**src/rtl/hs_arbiter.sv**
```systemverilog
// Round-robin arbiter: several 4-phase requesters share one 4-phase downstream channel; grant 1 cycle after IDLE sees a request.
// Downstream ack_out paces each transaction; define HS_ARBITER_TIMEOUT_EN for a sticky watchdog on err.
module hs_arbiter #(
  parameter int size    = 2,
  parameter int timeout = 15
) (
  input  logic                                          clk,
  input  logic                                          rst,
  input  logic [size-1:0]                               req_in,
  output logic [size-1:0]                               ack_in,
  output logic                                          req_out,
  input  logic                                          ack_out,
  output logic [((size > 1) ? $clog2(size) : 1)-1:0]    gnt_idx,
  output logic                                          busy,
  output logic                                          err
);

  localparam int IW = (size > 1) ? $clog2(size) : 1;

  typedef enum logic [1:0] {IDLE, REQ, ACK, REL} state_t;

  state_t        state;
  logic [IW-1:0] ptr;
  logic [IW-1:0] win;
  logic [IW-1:0] cand;

  // Walk from the farthest candidate back to ptr+1 so the nearest set bit wins.
  always_comb begin
    win  = ptr;
    cand = '0;
    for (int i = size; i >= 1; i--) begin
      cand = IW'((int'(ptr) + i) % size);
      if (req_in[cand]) win = cand;
    end
  end

  always_ff @(posedge clk or negedge rst) begin
    if (!rst) begin
      state   <= IDLE;
      ptr     <= IW'(size - 1);
      gnt_idx <= '0;
      req_out <= 1'b0;
      ack_in  <= '0;
      busy    <= 1'b0;
    end else begin
      case (state)
        IDLE: if (|req_in) begin
          gnt_idx <= win;
          req_out <= 1'b1;
          busy    <= 1'b1;
          state   <= REQ;
        end
        REQ: if (ack_out) begin
          ack_in[gnt_idx] <= 1'b1;
          state           <= ACK;
        end
        ACK: if (!req_in[gnt_idx]) begin
          req_out <= 1'b0;
          state   <= REL;
        end
        REL: if (!ack_out) begin
          ack_in <= '0;
          ptr    <= gnt_idx;
          busy   <= 1'b0;
          state  <= IDLE;
        end
        default: state <= IDLE;
      endcase
    end
  end

`ifdef HS_ARBITER_TIMEOUT_EN
  logic [7:0] wd_cnt;
  logic       leave;

  always_comb begin
    leave = 1'b0;
    case (state)
      IDLE:    leave = |req_in;
      REQ:     leave = ack_out;
      ACK:     leave = !req_in[gnt_idx];
      REL:     leave = !ack_out;
      default: leave = 1'b0;
    endcase
  end

  // Only the phases waiting on the downstream side are watched; err never forces the FSM.
  always_ff @(posedge clk or negedge rst) begin
    if (!rst) begin
      wd_cnt <= '0;
      err    <= 1'b0;
    end else if (leave) begin
      wd_cnt <= '0;
    end else if (state == REQ || state == REL) begin
      if (wd_cnt != 8'hff) wd_cnt <= wd_cnt + 8'd1;
      if (wd_cnt == 8'(timeout - 1)) err <= 1'b1;
    end
  end
`else
  assign err = 1'b0;
`endif

endmodule

```
**config.mk**
```make
export PLATFORM = ihp-sg13g2
export DESIGN_NAME = hs_arbiter
export DESIGN_NICKNAME = d
export VERILOG_FILES = /design/src/rtl/hs_arbiter.sv
export SDC_FILE = /design/constraint.sdc
export NUM_CORES = 1
export LEC_CHECK = 0
export BUFFER_PORTS_ARGS = -buffer_cell sg13g2_buf_2
export CAP_MARGIN = 30
export CORE_AREA = 20 20 83 86
export DETAILED_ROUTE_END_ITERATION = 10
export DIE_AREA = 0 0 103 106
export PLACE_DENSITY = 0.32
export RECOVER_POWER = 50
export SLEW_MARGIN = 20
export SYNTH_ARGS = -nofsm -noshare
export SYNTH_HDL_FRONTEND = slang
export SYNTH_SLANG_ARGS = --single-unit
```
**constraint.sdc**
```tcl
create_clock -name clk -period 1.55 [get_ports clk]
set_input_delay 0.155 -clock clk [delete_from_list [all_inputs] [get_ports clk]]
set_output_delay 0.155 -clock clk [all_outputs]
set_load 0.01 [all_outputs]
```
==> out/qor.yml, run 1 <==
ir_drop_mv: 1.93
dp.cells: 52
syn_inst: 44
drt_iter0_markers: 50
grt_use_total: 0.0208
antenna_found_initial: 0
ant_nets: 0
route.metal4.wl_um: 37
crit_fanout: 8
overflow: 0
fillers: 278
die_y_um: 106
h-tree-depth: 1
root_buffer: "buf_2"
max_slew_margin: 0.901
fmax_mhz: 1210
die_w_um: 103
drv_fanout: 0
synth_comb_area_leader: "compound AO/OA/AOI/OAI gates"
port_buffers: 9
grt_first_pass_wirelength_um: 2240
status: "complete, no violations"
slew_violations: 0
rsz0062_at_grt: "false"
dieArea_um2: 10900
synth-xor-area-share: 0.0192
synth_compound_area_frac: 0.175
whs_endpoint: "state[1]"
core_area_um2: 3770
tightest_slew_ns: 0.249
finalSetupViolations: 0
postCtsHoldBufs: 0
p_int_uw: 572
cts_tree: "done"
fin_crit_sh: 0.532
row_count: 16
initial_utilization: 0.200
grt_pass1_vias: 340
min_path_cells: 3
synth_cell_types: 21
pwr-share-seq: 0.579
p_clk_frac: 0.108
synth_fp_nets: 49
setup-tns-final_ns: 0
ys_ff_latch: 8
cp-start-kind: "register"
swShare: 0.292
critPathRequiredTime_ns: 1.59
fin_nets: 62
metal2_length_um: 725
reg2reg_from: "state[0]"
reg2reg_depth: 4
r2r_setup_slack_ns: 0.72
vias_per_cell: 6.00
gp_congestion: 0.489
tapCellCount: 0
cts.clk_slew.worst_paths_ns: 0.06
period_minus_slack_ns: 0.825
wl_per_cell_um: 26.7
min_from: "ack_out"
yosysWarnings: 1
regArea_um2: 392
yosysSeqAreaShare: 0.518
io_pins: 11
areaGrowthSynthToFinish_pct: 10.6
drc: 0
final-instance-count-excl-fill: 55
dr_wl_metal3_um: 703
skew_ns: 0.00524
crit_type: "register to register"
layout-drive-gt1-share: 0.218
num_vias: 330
crit_path_end_kind: "register"
dpl.hpwl_um: 1120
hold_viol: 0
synth.mux.area_fraction: 0.0744
synth_area_um2: 757
clock_sinks: 8
power_per_cell_area_nw_per_um2: 966
cts_setup_buffers: 0
hold_class: "primary input to register"
grt_start_max_net_pins: 9
insertion_delay_ns: 0.16
total_leakage_power_nw: 185
power_uw: 808
n_antenna_cell: 0
cap_violations: 0
multi_input_area_um2: 294
final_common_cell: "buf_2"
dr.pass1.iters: 4
final_cell_mix: "buf_2, dfrbpq_1, o21ai_1"
cts_made_buffers: 3
p_comb_frac: 0.312
routed_wl_um: 1470
avgSynthCellArea_um2: 17.2
cts.path.max_buffers: 2
reg2reg_to: "ptr"
ctsResizeCount: 0
yosys.area_share.simple: 0.120
p_sw_uw: 236
cp.arrival_ns: 0.86
-- area by class of cell --
type                            instances  share of cell area
Sequential cell                         8               0.469
Multi-Input combinational cell         27               0.351
Timing Repair Buffer                   10              0.0998
Inverter                                6              0.0390
Clock buffer                            3              0.0325
Tie cell                                1             0.00868
-- worst max-delay path by stage --
| stage | start | to | slack [ns] | cells past startpoint |
|---|---|---|---|---|
| CTS | state[0] | ptr | 0.73 | 4 |
| detailed placement | state[0] | ptr | 0.74 | 4 |
| finish | state[0] | ptr | 0.72 | 4 |
| floorplan | gnt_idx | req_out | 0.84 | 3 |
| global placement | state[0] | ptr | 0.74 | 4 |
| global route | state[0] | ptr | 0.66 | 4 |
-- metal layers --
metal | vias up | track usage | part of all wire
Metal1 | 174 | - | -
Metal2 | 151 | 0.0492 | 0.49
Metal3 | 5 | 0.0359 | 0.48
Metal4 | 0 | 0 | 0.025
Metal5 | - | 0 | 0
-- kinds of logic (layout without fill, tap and decap cells) --
| group | Yosys count | count (layout) |
|---|---|---|
| other | 1 | 1 |
| xor gates and xnor gates | 1 | 1 |
| AOI/OAI and AO/OA | 13 | 13 |
| muxes | 3 | 3 |
| DFF | 8 | 8 |
| buffers and inverters | 8 | 19 |
| and+or+nand+nor | 10 | 10 |
-- cells in the mapped netlist (all sizes together) --
cell / instances / area (um2)
a21o: 1 / 12.7
a21oi: 2 / 23.6
a22oi: 3 / 32.5
and2: 1 / 9.07
buf: 2 / 30.8
dfrbpq: 8 / 392
inv: 6 / 32.7
mux2: 3 / 56.2
nand2: 2 / 14.5
nand2b: 1 / 14.5
nand3: 2 / 18.1
nor2: 1 / 7.26
nor2b: 1 / 9.07
nor3: 1 / 9.07
o21ai: 7 / 63.5
or2: 1 / 9.07
tielo: 1 / 7.26
xnor2: 1 / 14.5
-- flip-flops by register name, indices dropped and copies added (netlist names) --
| name | cells |
|---|---|
| ack_in | 2 |
| busy | 1 |
| gnt_idx | 1 |
| ptr | 1 |
| req_out | 1 |
| state | 2 |
-- per-stage QoR --
step	utilization	instance area, um2	worst slack [ns]	hold slack (ns)
after global placement	0.216	815	0.737	0.294
final	0.222	836	0.725	0.215
after floorplan	-	757	0.840	0.234
after CTS	0.223	842	0.728	0.210
after global routing	0.222	836	0.660	0.219
after detailed placement	0.216	815	0.743	0.291
-- worst max-delay path, cell delays in order, from the launching register on --
cell	delay (ns)
dfrbpq_1	0.19
buf_1	0.17
nand2b_2	0.10
nor2_1	0.08
mux2_1	0.17
-- power by group through the flow --
| stage | Combinational [mW] | Clock [mW] | Sequential, mW |
|---|---|---|---|
| after detailed placement | 0.256 | 0 | 0.477 |
| after global routing | 0.280 | 0.0959 | 0.479 |
| after CTS | 0.261 | 0.0900 | 0.470 |
| final | 0.252 | 0.0874 | 0.468 |
| after global placement | 0.264 | 0 | 0.478 |
| after floorplan | 0.180 | 0 | 0.474 |
Note: power is estimated with default switching activity, not from simulation.
==> run 2: changes to the inputs <==
==> constraint.sdc (replaced) <==
create_clock -name clk -period 0.8 [get_ports clk]
set_input_delay 0.08 -clock clk [delete_from_list [all_inputs] [get_ports clk]]
set_output_delay 0.08 -clock clk [all_outputs]
set_load 0.01 [all_outputs]
==> run 2 against run 1 <==
  * Worst hold slack lost 0.10 ns
  * Via count decreased by 1.2%
  * Register-to-register slack got worse by 0.63 ns
  * Critical path depth unchanged
  * Die area did not move
  * Power up 94%
  * Clock power up 82%
  * Clock skew shrank 0.0037 ns
  * Clock-buffer cell count did not move
  * Sequential share of layout area fell by 0.80 points
  * Utilization grew 0.38 points
  * Cell count is 3.6% higher
  * Critical endpoint is now gnt_idx
  * Largest cell class unchanged
  * Largest power group unchanged
  * Highest routed layer is now Metal3
==> out/qor.yml, run 2 (synthesized netlist as in run 1, its figures left out) <==
ant_nets: 0  # unchanged
dr.pass1.iters: 2  # -2
drv_fanout: 0  # unchanged
fin_crit_sh: 0.880  # +0.348
root_buffer: "buf_2"
slowest_delay_ns: 0.20  # about the same
tapCellCount: 0  # unchanged
port_buffers: 9  # unchanged
core_area_um2: 3770  # unchanged
cp.arrival_ns: 0.74  # -0.12 ns
grtUsagemetal3: 0.0395  # +0.00362
die_w_um: 103  # unchanged
grt_util_metal2: 0.0455  # -0.00368
insertion_delay_ns: 0.15  # about the same
final_common_cell: "buf_2"
wl_per_cell_um: 25.1  # -6.0%
drt_iter0_markers: 6  # -88%
crit_slowest_cell: "dfrbpq_1"
fillers: 277  # -0.36%
cts_setup_buffers: 0  # unchanged
row_count: 16  # unchanged
power_per_cell_area_nw_per_um2: 1840  # +90%
n_antenna_cell: 0  # unchanged
setup-tns-final_ns: 0  # unchanged
slew_violations: 0  # unchanged
status: "complete, no violations"
crit_type: "register to register"
skew_ns: 0.00152  # -0.00371 ns
areaGrowthSynthToFinish_pct: 12.5
whs_ns: 0.112  # -0.104 ns
max_slew_margin: 0.900  # about the same
postCtsHoldBufs: 0  # unchanged
period_minus_slack_ns: 0.704  # -0.121 ns
grt_use_total: 0.0211  # +0.000289
globalRoutemetal4Util: 0  # unchanged
reg_top3: "ack_in (2), state (2)"
die_y_um: 106  # unchanged
drc: 0  # unchanged
hold_viol: 0  # unchanged
crit_path_end_kind: "register"
grt_pass1_vias: 344  # +1.2%
tightest_slew_ns: 0.251  # +0.00184 ns
grt_start_max_net_pins: 9  # unchanged
h-tree-depth: 1  # unchanged
cts.clk_slew.worst_paths_ns: 0.05  # about the same
dieArea_um2: 10900  # unchanged
fmax_mhz: 1420  # +17%
fin_nets: 64  # +3.2%
antenna_found_initial: 0  # unchanged
vias_per_cell: 5.72  # -4.7%
final_cell_mix: "buf_2, dfrbpq_1, o21ai_1"
num_vias: 326  # -1.2%
finalSetupViolations: 0  # unchanged
hold_class: "primary input to register"
metal2_length_um: 704  # -2.9%
route.metal4.wl_um: 0  # -100%
initial_utilization: 0.200  # unchanged
gr-max-usage-layer: "Metal2"
crit_fanout: 4  # -4
total_leakage_power_nw: 184  # -0.52%
rsz0062_at_grt: "false"
cap_violations: 0  # unchanged
dr_wl_metal3_um: 724  # +3.0%
overflow: 0  # unchanged
ctsResizeCount: 0  # unchanged
cts_tree: "done"
min_path_cells: 2  # -1
io_pins: 11  # unchanged
gp_congestion: 0.496  # +1.5%
cts.path.max_buffers: 2  # unchanged
layout-drive-gt1-share: 0.211  # -0.00766
reg2reg_depth: 4  # unchanged
dpl.hpwl_um: 1130  # +0.81%
cp-start-kind: "register"
critPathRequiredTime_ns: 0.83  # -0.76 ns
grt_first_pass_wirelength_um: 2280  # +1.6%
cts_made_buffers: 3  # unchanged
clock_sinks: 8  # unchanged
routed_wl_um: 1430  # -2.6%
ir_drop_mv: 6.20  # +220%
crit_path_cell_trace: "buf_1 -> or2_1 -> a21oi_1 -> a22oi_1"
## run 2: changes by cell type in the layout (fill, tap and decap cells not counted), sizes merged
cell / previous run / this run
buf: 13 / 15
## run 2: final timing paths
| path | to | slack [ns] | startpoint |
|---|---|---|---|
| max | gnt_idx | 0.1 | state[1] |
| min | gnt_idx | 0.11 | req_in[0] |
| max reg2reg | gnt_idx | 0.1 | state[1] |
| min reg2reg | ack_in[1] | 0.30 | ack_in[1] |
| max in group asynchronous | ptr | 0.47 | rst |
| min in group asynchronous | ack_in[0] | 0.31 | rst |
## run 2: cell type report
cell class,count,area [um2],area share
inverters,6,32.7,0.0384
clock buffers,3,27.2,0.0320
multi-input cells,27,294,0.345
repair buffers,12,98.0,0.115
tie cells,1,7.26,0.00853
flip-flops and latches,8,392,0.461
## run 2: where the power goes
| group | switching [mW] | internal (mW) |
|---|---|---|
| clock network | 0.0847 | 0.0741 |
| registers | 0.0924 | 0.801 |
| logic | 0.264 | 0.248 |
## run 2: through the flow
stage	cell area (um2)	util	instances	total power [mW]	worst slack, ns
detailed placement	829	0.220	54	1.43	0.0933
CTS	856	0.227	57	1.60	0.0802
finish	851	0.225	57	1.57	0.0959
global placement	829	0.220	54	1.46	0.0730
floorplan	757	-	44	1.27	0.0904
global route	851	0.225	57	1.67	0.0308
## run 2: layer usage
| layer | up-vias | share of wire |
|---|---|---|
| Metal1 | 179 | - |
| Metal2 | 147 | 0.49 |
| Metal3 | 0 | 0.51 |
| Metal4 | 0 | 0 |
| Metal5 | - | 0 |
## run 2: worst max-delay path, delay by kind of cell, from the launching register on
kind | cells | cell delay [ns]
simple gates | 1 | 0.12
flops | 1 | 0.20
compound gates | 2 | 0.14
buf+inv | 1 | 0.12
==> run 3: changes to the inputs <==
--- a/config.mk
+++ b/config.mk
@@ -10,6 +10,8 @@
 export CORE_AREA = 20 20 83 86
 export DETAILED_ROUTE_END_ITERATION = 10
 export DIE_AREA = 0 0 103 106
+export GPL_TIMING_DRIVEN = 0
+export MAX_ROUTING_LAYER = Metal4
 export PLACE_DENSITY = 0.32
 export RECOVER_POWER = 50
 export SLEW_MARGIN = 20
==> constraint.sdc (replaced) <==
create_clock -name clk -period 0.8 [get_ports clk]
set_input_delay 0.16 -clock clk [delete_from_list [all_inputs] [get_ports clk]]
set_output_delay 0.16 -clock clk [all_outputs]
set_load 0.01 [all_outputs]
==> run 3 against run 2 <==
  * Wire length decreased by 1.5%
  * Clock power about the same
  * Largest power group unchanged
  * First-iteration DRC count increased by 33%
  * Largest cell class unchanged
  * Cell count increased by 1.8%
  * Highest routed layer unchanged
  * Via count decreased by 0.92%
==> out/qor.yml, run 3 (synthesized netlist as in run 1, its figures left out) <==
io_pins: 11  # unchanged
ant_nets: 0  # unchanged
swShare: 0.273  # -0.00887
final-instance-count-excl-fill: 58  # +1.8%
r2r_setup_slack_ns: 0.06  # -0.03 ns
fin_nets: 65  # +1.6%
insertion_delay_ns: 0.15  # about the same
clock_sinks: 8  # unchanged
row_count: 16  # unchanged
critPathRequiredTime_ns: 0.84  # about the same
cts.clk_slew.worst_paths_ns: 0.05  # about the same
power_mw: 1.67  # +6.5%
dp_slack_ns: -0.105  # -0.198 ns
fillers: 268  # -3.2%
fin_crit_sh: 0.919  # +0.0389
h-tree-depth: 1  # unchanged
p_comb_frac: 0.353  # +0.026
skew_ns: 0.00238  # +0.000856 ns
p_sw_uw: 455  # +3.2%
die_w_um: 103  # unchanged
ir_drop_mv: 10.7  # +72%
hold_viol: 0  # unchanged
fmax_mhz: 1360  # -4.2%
dieArea_um2: 10900  # unchanged
cts_tree: "done"
final_cell_mix: "buf_2, o21ai_1, dfrbpq_1"
drt_iter0_markers: 8  # +2
reg2reg_depth: 5  # +1
drc: 0  # unchanged
vias_per_cell: 5.57  # -2.6%
root_buffer: "buf_2"
tapCellCount: 0  # unchanged
wl_per_cell_um: 24.2  # -3.2%
grt_pass1_vias: 384  # +12%
period_minus_slack_ns: 0.735  # +0.0311 ns
postCtsHoldBufs: 0  # unchanged
areaGrowthSynthToFinish_pct: 19.4
finalSetupViolations: 0  # unchanged
dp.cells: 54  # unchanged
drv_fanout: 0  # unchanged
p_clk_frac: 0.096  # -0.006
die_y_um: 106  # unchanged
crit_type: "register to register"
cts.path.max_buffers: 2  # unchanged
final_common_cell: "buf_2"
total_leakage_power_nw: 183  # -0.42%
reg_top3: "ack_in (2), state (2)"
power_per_cell_area_nw_per_um2: 1850  # +0.32%
final_area_um2: 904  # +6.2%
port_buffers: 9  # unchanged
overflow: 0  # unchanged
core_area_um2: 3770  # unchanged
hold_class: "primary input to register"
cp.arrival_ns: 0.77  # +0.03 ns
pwr-share-seq: 0.552  # -0.019
cap_violations: 0  # unchanged
grt_start_max_net_pins: 9  # unchanged
tightest_slew_ns: 0.240  # -0.0106 ns
dr.pass1.iters: 3  # +1
status: "complete, no violations"
crit_path_end_kind: "register"
setup_ws_ns: 0.0648  # -0.0311 ns
crit_fanout: 8  # +4
cts_made_buffers: 3  # unchanged
initial_utilization: 0.200  # unchanged
gp_congestion: 0.614  # +24%
grt_use_total: 0.0300  # +0.00895
grt_first_pass_wirelength_um: 2330  # +2.5%
dpl.hpwl_um: 1090  # -3.2%
antenna_found_initial: 0  # unchanged
placed_area_um2: 846  # +2.0%
layout-drive-gt1-share: 0.328  # +0.117
max_slew_margin: 0.904  # +0.00424
p_int_mw: 1.21  # +7.8%
slew_violations: 0  # unchanged
cp-start-kind: "register"
num_vias: 323  # -0.92%
routed_wl_um: 1410  # -1.5%
whs_ns: 0.192  # +0.0806 ns
min_path_cells: 2  # unchanged
n_antenna_cell: 0  # unchanged
run 3: metal layers:
| metal | GRT usage | wire length, um | vias up | share of wire |
|---|---|---|---|---|
| Metal5 | - | 0 | - | 0 |
| Metal1 | - | - | 181 | - |
| Metal3 | 0.0385 | 699 | 0 | 0.50 |
| Metal2 | 0.0483 | 706 | 142 | 0.50 |
| Metal4 | 0 | 0 | 0 | 0 |
run 3: per-stage QoR:
step / TNS (ns) / utilization
after floorplan: 0 / -
after global placement: -0.00905 / 0.222
after detailed placement: -0.179 / 0.224
after CTS: 0 / 0.236
after global routing: -0.00411 / 0.239
final: 0 / 0.239
run 3: cell type report:
type,instances,area [um2],share of cell area
timing repair buffer,11,107,0.118
multi-input combinational,27,301,0.333
buffer,2,30.8,0.0341
inverter,6,34.5,0.0382
clock buffer,3,27.2,0.0301
tie,1,7.26,0.00803
sequential,8,396,0.438
run 3: timing repair:
item                       in CTS  in global routing
resized for setup               3                  5
setup buffers                   1                  0
pin swaps                       0                  0
setup endpoints to repair       3                  5
run 3: final timing paths:
kind | startpoint | end
min in group asynchronous | rst | state[0]
min | req_in[0] | gnt_idx
max reg2reg | state[0] | ptr
max in group asynchronous | rst | busy
max | state[0] | ptr
min reg2reg | ack_in[1] | ack_in[1]
run 3: power by group through the flow:
stage / logic, mW / clock network, mW / registers (mW)
2_1_floorplan: 0.349 / 0 / 0.918
3_3_place_gp: 0.543 / 0 / 0.922
3_5_place_dp: 0.541 / 0 / 0.921
4_1_cts: 0.577 / 0.168 / 0.911
5_1_grt: 0.666 / 0.184 / 0.946
6_report: 0.588 / 0.160 / 0.920
run 3: worst max-delay path, cell delays in order (launching register included):
cell,delay (ns)
dfrbpq_2,0.20
buf_8,0.07
buf_8,0.07
nand2b_2,0.06
nor2_2,0.06
mux2_1,0.16
